[src/rtl/peripheral_wb_burst_master.sv]
// Wishbone B3 burst master: single-beat or wrapping cache-line bursts toward one SPRAM port.
// Optional slave-response timeout enabled by defining WB_BURST_MASTER_TIMEOUT_EN.
module peripheral_wb_burst_master #(
  parameter int unsigned AW      = 8,
  parameter int unsigned DW      = 32,
  parameter int unsigned TIMEOUT = 64
) (
  input  logic          wb_clk_i,
  input  logic          wb_rst_i,
  input  logic          req_valid_i,
  output logic          req_ready_o,
  input  logic          req_we_i,
  input  logic [AW-1:0] req_adr_i,
  input  logic [1:0]    req_len_i,
  input  logic [3:0]    req_sel_i,
  input  logic [DW-1:0] wdat_i,
  output logic          wdat_next_o,
  output logic [DW-1:0] rdat_o,
  output logic          rdat_valid_o,
  output logic          done_o,
  output logic          err_o,
  output logic [AW-1:0] wb_adr_o,
  output logic [DW-1:0] wb_dat_o,
  output logic [3:0]    wb_sel_o,
  output logic          wb_we_o,
  output logic [1:0]    wb_bte_o,
  output logic [2:0]    wb_cti_o,
  output logic          wb_cyc_o,
  output logic          wb_stb_o,
  input  logic          wb_ack_i,
  input  logic          wb_err_i,
  input  logic [DW-1:0] wb_dat_i
);

  localparam logic [1:0] ST_IDLE = 2'd0;
  localparam logic [1:0] ST_BUS  = 2'd1;
  localparam logic [1:0] ST_DONE = 2'd2;

  localparam logic [2:0] CTI_CLASSIC = 3'b000;
  localparam logic [2:0] CTI_INC     = 3'b010;
  localparam logic [2:0] CTI_END     = 3'b111;

  logic [1:0]    state_q, state_d;
  logic [3:0]    cnt_q, cnt_d;
  logic [3:0]    last_cnt;
  logic [AW-1:0] blk_mask;
  logic [AW-1:0] adr_inc, adr_next;
  logic          timeout_hit;

  logic          ready_d, done_d, err_d, rvalid_d, cyc_d, stb_d, we_d;
  logic [DW-1:0] rdat_d;
  logic [AW-1:0] adr_d;
  logic [3:0]    sel_d;
  logic [1:0]    bte_d;
  logic [2:0]    cti_d;

  // Burst length and wrap block size follow the latched BTE (== request length).
  always_comb begin
    last_cnt = 4'd0;
    blk_mask = AW'(32'h3);
    case (wb_bte_o)
      2'd1:    begin last_cnt = 4'd3;  blk_mask = AW'(32'hF);  end
      2'd2:    begin last_cnt = 4'd7;  blk_mask = AW'(32'h1F); end
      2'd3:    begin last_cnt = 4'd15; blk_mask = AW'(32'h3F); end
      default: begin last_cnt = 4'd0;  blk_mask = AW'(32'h3);  end
    endcase
  end

  // Word index wraps inside the aligned block; bits above the block stay put.
  assign adr_inc  = wb_adr_o + AW'(4);
  assign adr_next = (wb_adr_o & ~blk_mask) | (adr_inc & blk_mask);

`ifdef WB_BURST_MASTER_TIMEOUT_EN
  localparam int unsigned TW = $clog2(TIMEOUT) + 1;
  logic [TW-1:0] tmo_q;

  always_ff @(posedge wb_clk_i or negedge wb_rst_i) begin
    if (!wb_rst_i) begin
      tmo_q <= '0;
    end else if (state_q != ST_BUS || wb_ack_i) begin
      tmo_q <= '0;
    end else begin
      tmo_q <= tmo_q + TW'(1);
    end
  end

  assign timeout_hit = (state_q == ST_BUS) && !wb_ack_i && (tmo_q == TW'(TIMEOUT - 1));
`else
  logic unused_timeout;
  assign unused_timeout = ^TIMEOUT;
  assign timeout_hit    = 1'b0;
`endif

  assign wb_dat_o    = wdat_i;
  assign wdat_next_o = wb_ack_i & wb_we_o & (state_q == ST_BUS);

  always_comb begin
    state_d  = state_q;
    cnt_d    = cnt_q;
    ready_d  = 1'b0;
    done_d   = 1'b0;
    err_d    = 1'b0;
    rvalid_d = 1'b0;
    rdat_d   = rdat_o;
    cyc_d    = wb_cyc_o;
    stb_d    = wb_stb_o;
    we_d     = wb_we_o;
    adr_d    = wb_adr_o;
    sel_d    = wb_sel_o;
    bte_d    = wb_bte_o;
    cti_d    = wb_cti_o;
    case (state_q)
      ST_IDLE: begin
        ready_d = 1'b1;
        if (req_valid_i && req_ready_o) begin
          state_d = ST_BUS;
          ready_d = 1'b0;
          cnt_d   = 4'd0;
          cyc_d   = 1'b1;
          stb_d   = 1'b1;
          we_d    = req_we_i;
          adr_d   = req_adr_i & ~AW'(32'h3);
          sel_d   = req_sel_i;
          bte_d   = req_len_i;
          cti_d   = (req_len_i == 2'd0) ? CTI_CLASSIC : CTI_INC;
        end
      end
      ST_BUS: begin
        // Error wins over a simultaneous ack; that beat is dropped.
        if (wb_err_i || timeout_hit) begin
          state_d = ST_DONE;
          cyc_d   = 1'b0;
          stb_d   = 1'b0;
          done_d  = 1'b1;
          err_d   = 1'b1;
        end else if (wb_ack_i) begin
          if (!wb_we_o) begin
            rdat_d   = wb_dat_i;
            rvalid_d = 1'b1;
          end
          if (cnt_q == last_cnt) begin
            state_d = ST_DONE;
            cyc_d   = 1'b0;
            stb_d   = 1'b0;
            done_d  = 1'b1;
          end else begin
            cnt_d = cnt_q + 4'd1;
            adr_d = adr_next;
            cti_d = ((cnt_q + 4'd1) == last_cnt) ? CTI_END : CTI_INC;
          end
        end
      end
      ST_DONE: begin
        state_d = ST_IDLE;
        ready_d = 1'b1;
        cnt_d   = 4'd0;
      end
      default: begin
        state_d = ST_IDLE;
        ready_d = 1'b1;
        cyc_d   = 1'b0;
        stb_d   = 1'b0;
      end
    endcase
  end

  always_ff @(posedge wb_clk_i or negedge wb_rst_i) begin
    if (!wb_rst_i) begin
      state_q      <= ST_IDLE;
      cnt_q        <= '0;
      req_ready_o  <= 1'b1;
      done_o       <= 1'b0;
      err_o        <= 1'b0;
      rdat_valid_o <= 1'b0;
      rdat_o       <= '0;
      wb_cyc_o     <= 1'b0;
      wb_stb_o     <= 1'b0;
      wb_we_o      <= 1'b0;
      wb_adr_o     <= '0;
      wb_sel_o     <= '0;
      wb_bte_o     <= '0;
      wb_cti_o     <= '0;
    end else begin
      state_q      <= state_d;
      cnt_q        <= cnt_d;
      req_ready_o  <= ready_d;
      done_o       <= done_d;
      err_o        <= err_d;
      rdat_valid_o <= rvalid_d;
      rdat_o       <= rdat_d;
      wb_cyc_o     <= cyc_d;
      wb_stb_o     <= stb_d;
      wb_we_o      <= we_d;
      wb_adr_o     <= adr_d;
      wb_sel_o     <= sel_d;
      wb_bte_o     <= bte_d;
      wb_cti_o     <= cti_d;
    end
  end

endmodule

[config.mk]
export PLATFORM = asap7
export DESIGN_NAME = peripheral_wb_burst_master
export DESIGN_NICKNAME = d
export VERILOG_FILES = /design/src/rtl/peripheral_wb_burst_master.sv
export SDC_FILE = /design/constraint.sdc
export NUM_CORES = 1
export LEC_CHECK = 0
export ABC_CLOCK_PERIOD_IN_PS = 170
export BUFFER_PORTS_ARGS = -buffer_cell BUFx2_ASAP7_75t_R
export CORE_MARGIN = 1
export CORE_UTILIZATION = 43
export CORNER = BC
export CTS_CLUSTER_SIZE = 25
export DETAILED_ROUTE_END_ITERATION = 16
export GPL_TIMING_DRIVEN = 0
export PLACE_DENSITY = 0.89
export SYNTH_ARGS = -nofsm -noshare
export SYNTH_HDL_FRONTEND = slang
export SYNTH_SLANG_ARGS = --single-unit
[constraint.sdc]
# times in ps, capacitances in fF
create_clock -name wb_clk_i -period 170 [get_ports wb_clk_i]
set_input_delay 17 -clock wb_clk_i [delete_from_list [all_inputs] [get_ports wb_clk_i]]
set_output_delay 17 -clock wb_clk_i [all_outputs]
set_load 1 [all_outputs]
==> impl_metrics.ini, run 1 <==
[finish]
fill_cells = 411
final_area_um2 = 70.74
diodes = 0
utilization = 0.7285
layout_commonest_cell = BUFx2
area_growth_pct = 62.66
drive_gt1_frac = 0.5510
nets = 717
instances_no_fill = 709
most-common-layout-cells = BUFx2 (262), INVx1 (58), DFFASRHQNx1 (58), TIEHIx1 (58), AO21x1 (53)

[sta]
slew_viol_final = 0
holdWs_ps = 4.255
max-slew-margin-rel = 0.3662
timing.final.ws_setup_ps = -19.27
skew_ps = 3.487
min_period_ps = 189.3
rsz0062_at_grt = true
hold_violations = 0
min_period_over_period = 1.113
setup_viol = 34
fmax_ghz = 5.283
tightest_slew_ps = 202.8

[synth]
yosysSeqAreaShare = 0.5055
synth.distinct_cells = 33
netlist.area_leader.share = 0.5055
synthesis.area_um2 = 43.49
yosysTopAreaCell = DFFASRHQNx1
netlist_top_cells_area = DFFASRHQNx1 (51%), AO21x1 (11%), NOR2x1 (7.2%)
synth_top_flop_cell = DFFASRHQNx1
syn_area_per_cell_um2 = 0.1338
yosys_warnings = 1
synthArstFlopShare = 1.000
synthCells = 325
ys_ff_latch = 58

[routing]
dr.pass1.iters = 3
ant_nets = 0
initialDrtViolationCount = 75
wl_m3_um = 605
num_vias = 4131
drt_wl_total_um = 1245
vias_per_cell = 5.827
drc = 0
routedWlPerCell_um = 1.756
wl_m4_um = 158
m2_length_um = 398

[clock_tree]
tritoncts.num_buffers = 9
clkSinkCount = 58
cts_tree = built
clkTransAtPathRegs_ps = 22
cts_buffer_depth = 2
clk_latency_ps = 44
root_buffer = BUFx2
h-tree-depth = 3

[global_route]
grt_pass1_vias = 4061
grt-ovfl-total = 0
grt_max_degree = 59
grt_pass1_wl_um = 1930
track_usage = 0.1025

[placed_design]
place_inst = 591
dp_hpwl_um = 830.1
placed_area_um2 = 59.68
gp_congestion = 0.5518
portBuffers = 136

[status]
status = finished with violations
violations = negative setup slack

[critical_path]
end_kind = register
crit_type = reg2reg
cp-start-kind = register
worst-path-max-fanout = 5
worstPathRequired_ps = 200
cp.arrival_ps = 219

[floorplan]
dieArea_um2 = 145.4
die_w_um = 12.06
coreArea_um2 = 97.10
initial_core_util = 0.4479
die_h_um = 12.06
fp-row-count = 36
ios = 173

[flow_run]
cap_viol_max_count = 0

[pwr]
leakage_nw = 38.50
total_power_mw = 2.918
vdd_drop_max_uv = 13380
power_density_nw_per_um2 = 41240

[worst_hold_path]
hold_path.class = in2reg
==> worst max-delay path, cell delays in order (launching register included) <==
cell and delay (ps):
DFFASRHQNx1 48, BUFx6f 16, AND3x1 20, OAI21x1 11, AND3x4 24, BUFx6f 15, AOI21x1 15, AO221x2 26
==> synthesized netlist by cell type, types with 2 or more instances <==
master       count
INVx1           59
AOI21x1          2
OA21x2           3
NOR3x1           3
AO21x1          53
BUFx3            3
OR3x1            2
OR4x1            2
AND2x2          13
BUFx2           42
AND3x1          12
AO32x1           5
NAND2x1          9
AND4x1           2
DFFASRHQNx1     58
BUFx6f           4
NOR2x1          36
XNOR2x2          2
==> final cells by class <==
| type | count | area (µm²) | area share |
|---|---|---|---|
| buffer | 49 | 4.928 | 0.06966 |
| timing repair buffer | 240 | 18.75 | 0.2650 |
| tap | 72 | 2.100 | 0.02968 |
| inverter | 60 | 2.654 | 0.03751 |
| sequential | 58 | 21.99 | 0.3108 |
| tie | 60 | 2.624 | 0.03710 |
| multi-input combinational | 155 | 16.14 | 0.2282 |
| clock inverter | 1 | 0.07290 | 0.001031 |
| clock buffer | 14 | 1.487 | 0.02102 |
==> worst paths after layout <==
path / startpoint / slack, ps / to / cells past startpoint
worst max-delay path: cnt_q[0]$_DFFE_PN0P_ / -19 / cnt_q[1]$_DFFE_PN0P_ / 7
worst min-delay path: wb_err_i / 4 / done_o$_DFF_PN0_ / 4
worst max register to register: cnt_q[0]$_DFFE_PN0P_ / -19 / cnt_q[1]$_DFFE_PN0P_ / 7
worst min register to register: wb_sel_o[1]$_DFFE_PN0P_ / 48 / wb_sel_o[1]$_DFFE_PN0P_ / 2
max in group asynchronous: wb_rst_i / 84 / req_ready_o$_DFF_PN1_ / 1
min in group asynchronous: wb_rst_i / 5 / rdat_o[22]$_DFFE_PN0P_ / 1
==> metal layers <==
metal	GRT usage	part of all wire	up-vias
M3	0.2152	0.49	409
M4	0.03747	0.13	91
M7	0	0	-
M6	0	0	0
M5	0.04798	0.066	0
M1	-	-	1535
M2	0.2008	0.32	2096
==> sequential cells by signal, indices dropped and copies added (netlist names) <==
name	flops
rdat_o	32
rdat_valid_o	1
wb_bte_o	2
cnt_q	4
wb_stb_o	1
wb_cti_o	2
wb_sel_o	4
req_ready_o	1
wb_adr_o	6
err_o	1
state_q	2
done_o	1
wb_we_o	1
==> metrics by stage <==
stage / TNS (ps) / setup slack, ps
6_report: -140.8 / -19.27
5_1_grt: -265.3 / -22.82
4_1_cts: -127.7 / -21.61
3_5_place_dp: -728.7 / -27.76
3_3_place_gp: -676.2 / -26.05
2_1_floorplan: -297.2 / -16.33
==> power by group <==
part	internal [mW]	total, mW	leakage (nW)	switching (mW)
Clock	0.199	0.382	1.17	0.183
Combinational	0.835	1.50	30.7	0.665
Sequential	0.837	1.04	6.62	0.199
Total	1.87	2.92	38.5	1.05
==> repair_timing <==
action / CTS / global route
gates cloned: 4 / 2
setup buffers: 11 / 8
pin swaps: 1 / 13
hold endpoints to repair: 51 / 0
resized for setup: 13 / 21
hold buffers: 80 / 0
endpoints found under the setup margin: 44 / 48
==> kinds of logic (layout without fill, tap and decap cells) <==
family | Yosys count | count (layout) | synth area share
and+or+nand+nor | 84 | 84 | 0.1787
buffers and inverters | 110 | 364 | 0.1532
AOI/OAI and AO/OA | 69 | 69 | 0.1532
xor gates and xnor gates | 2 | 2 | 0.007375
DFF | 58 | 58 | 0.5055
other | 2 | 60 | 0.002011
No activity file was read; power rests on OpenSTA's default activity.
==> run 2, diff against run 1 <==
--- a/config.mk
+++ b/config.mk
@@ -7,13 +7,13 @@
 export LEC_CHECK = 0
 export ABC_CLOCK_PERIOD_IN_PS = 170
 export BUFFER_PORTS_ARGS = -buffer_cell BUFx2_ASAP7_75t_R
-export CORE_MARGIN = 1
-export CORE_UTILIZATION = 43
+export CORE_UTILIZATION = 44
 export CORNER = BC
+export CTS_BUF_LIST = BUFx8_ASAP7_75t_R
 export CTS_CLUSTER_SIZE = 25
 export DETAILED_ROUTE_END_ITERATION = 16
 export GPL_TIMING_DRIVEN = 0
-export PLACE_DENSITY = 0.89
+export PLACE_DENSITY = 0.91
 export SYNTH_ARGS = -nofsm -noshare
 export SYNTH_HDL_FRONTEND = slang
 export SYNTH_SLANG_ARGS = --single-unit
==> constraint.sdc (replaced) <==
# times in ps, capacitances in fF
create_clock -name wb_clk_i -period 170 [get_ports wb_clk_i]
set_input_delay 25.5 -clock wb_clk_i [delete_from_list [all_inputs] [get_ports wb_clk_i]]
set_output_delay 25.5 -clock wb_clk_i [all_outputs]
set_load 1 [all_outputs]
==> impl_metrics.ini, run 2 (synthesis results as in run 1) <==
[placed_design]
gp_congestion = 0.5508
dp_hpwl_um = 832.7
portBuffers = 136

[finish]
reg_top3 = rdat_o: 32 flops, wb_adr_o: 6 flops
multi_input_area_um2 = 16.21
fill_cells = 435
largest-register = rdat_o
most-common-layout-cells = BUFx2 (200), DFFASRHQNx1 (58), TIEHIx1 (58)
drive_gt1_frac = 0.5187
largest_reg_flops = 32
diodes = 0
layout_commonest_cell = BUFx2
nets = 667
area_growth_pct = 54.95
seqCellArea_um2 = 21.99

[routing]
dr.pass1.iters = 3
routedWlPerCell_um = 1.750
num_vias = 3822
ant_nets = 0
drc = 0
initialDrtViolationCount = 113
drt_wl_total_um = 1155
vias_per_cell = 5.791

[sta]
rsz0062_at_grt = true
setup_viol = 40
skew_ps = 2.200
min_period_over_period = 1.095
holdWs_ps = 1.027
timing.final.ws_setup_ps = -16.14
max-slew-margin-rel = 0.4133
min_period_ps = 186.1
setup_tns_ps = -248.7
fmax_ghz = 5.372
slew_viol_final = 0
tightest_slew_ps = 187.7
hold_violations = 0

[critical_path]
worstPathRequired_ps = 195
end_kind = register
cp_common_cell = BUFx6f
rr_endpoint = cnt_q[2]$_DFFE_PN0P_
worst-path-max-fanout = 5
crit_type = reg2reg
critPathMaxStageDelay_ps = 45
rrSetupSlack_ps = -16
cp.arrival_ps = 211
worstPathCellList = BUFx6f -> AND3x1 -> OAI21x1 -> AND3x4 -> BUFx6f -> AOI21x1 -> BUFx3 -> AO21x1
reg2regPathDepth = 8
cp-start-kind = register
crit_slowest_cell = DFFASRHQNx1
r2r-start = cnt_q[0]$_DFFE_PN0P_

[status]
status = finished with violations
violations = negative setup slack

[clock_tree]
root_buffer = BUFx8
tritoncts.num_buffers = 9
cts_tree = built
clkTransAtPathRegs_ps = 11
clk_latency_ps = 39
h-tree-depth = 3
clkSinkCount = 58
cts_buffer_depth = 2

[global_route]
grt.m3_usage = 0.2024
grtUsagem2 = 0.1945
grt_pass1_vias = 3894
grt-ovfl-total = 0
track_usage = 0.09872
grt_pass1_wl_um = 1782
grt_util_m4 = 0.04084
top_usage_layer = M3
grt_max_degree = 59

[worst_hold_path]
hold_path.class = in2reg
hold_path_startpoint = wb_dat_i[27]
holdPathStages = 2
hold_end = rdat_o[27]$_DFFE_PN0P_

[pwr]
power_density_nw_per_um2 = 45030
vdd_drop_max_uv = 13820
leakage_nw = 36.46

[floorplan]
coreArea_um2 = 96.05
die_w_um = 11.94
ios = 173
dieArea_um2 = 142.6
die_h_um = 11.94
fp-row-count = 36
initial_core_util = 0.4528

[flow_run]
cap_viol_max_count = 0
## run 2: cell types whose count changed in the layout (fill, tap and decap cells not counted), sizes merged
cell	previous run	this run
BUF	303	250
INV	61	65
## run 2: report_power, final
part / total, mW / switching (mW) / internal, mW
combinational: 1.49 / 0.662 / 0.825
clock: 0.508 / 0.205 / 0.302
sequential: 1.04 / 0.198 / 0.842
total: 3.03 / 1.06 / 1.97
## run 2: repair_timing
action	4_1_cts	5_1_grt
setup buffers	14	6
pin swaps	9	5
resized for setup	20	9
hold endpoints to repair	28	1
endpoints found under the setup margin	44	53
hold buffers	28	1
gates cloned	5	0
## run 2: layout make-up
| cell class | instances | area share |
|---|---|---|
| plain buffers | 49 | 0.07053 |
| clock inverters | 5 | 0.004976 |
| tie cells | 60 | 0.03894 |
| clock buffers | 11 | 0.02856 |
| flip-flops and latches | 58 | 0.3263 |
| well taps | 72 | 0.03116 |
| inverters | 60 | 0.03959 |
| multi-input cells | 155 | 0.2406 |
| repair buffers | 190 | 0.2194 |
## run 2: how the worst max path moves through the flow
stage,start,to,slack [ps],cells past startpoint
floorplan,cnt_q[1]$_DFFE_PN0P_,cnt_q[1]$_DFFE_PN0P_,-16,6
global placement,cnt_q[1]$_DFFE_PN0P_,cnt_q[1]$_DFFE_PN0P_,-26,6
detailed placement,cnt_q[1]$_DFFE_PN0P_,cnt_q[1]$_DFFE_PN0P_,-26,6
CTS,wb_bte_o[1]$_DFFE_PN0P_,cnt_q[0]$_DFFE_PN0P_,-19,8
global route,wb_bte_o[0]$_DFFE_PN0P_,cnt_q[0]$_DFFE_PN0P_,-21,8
finish,cnt_q[0]$_DFFE_PN0P_,cnt_q[2]$_DFFE_PN0P_,-16,8
## run 2: metrics by stage
step	setup WS (ps)	total power, mW	cell area, µm²	cells	util
3_5_place_dp	-26.09	2.367	59.68	591	0.6213
6_report	-16.14	3.035	67.39	660	0.7016
2_1_floorplan	-16.33	1.953	47.66	383	-
3_3_place_gp	-26.01	2.338	59.68	591	0.6213
4_1_cts	-19.25	2.989	66.72	654	0.6946
5_1_grt	-20.82	3.133	67.39	660	0.7016
## run 2: worst max-delay path, delay by kind of cell (launching register included)
kind                   cells  cell delay [ps]
AND/OR/NAND/NOR            2               43
buffers and inverters      3               47
flip-flops                 1               45
AO/OA/AOI/OAI              3               36
## run 2: routing by layer
metal,up-vias,routed length (µm)
M7,-,0
M6,0,0
M5,0,83
M4,98,167
M3,358,549
M2,1930,355
M1,1436,-
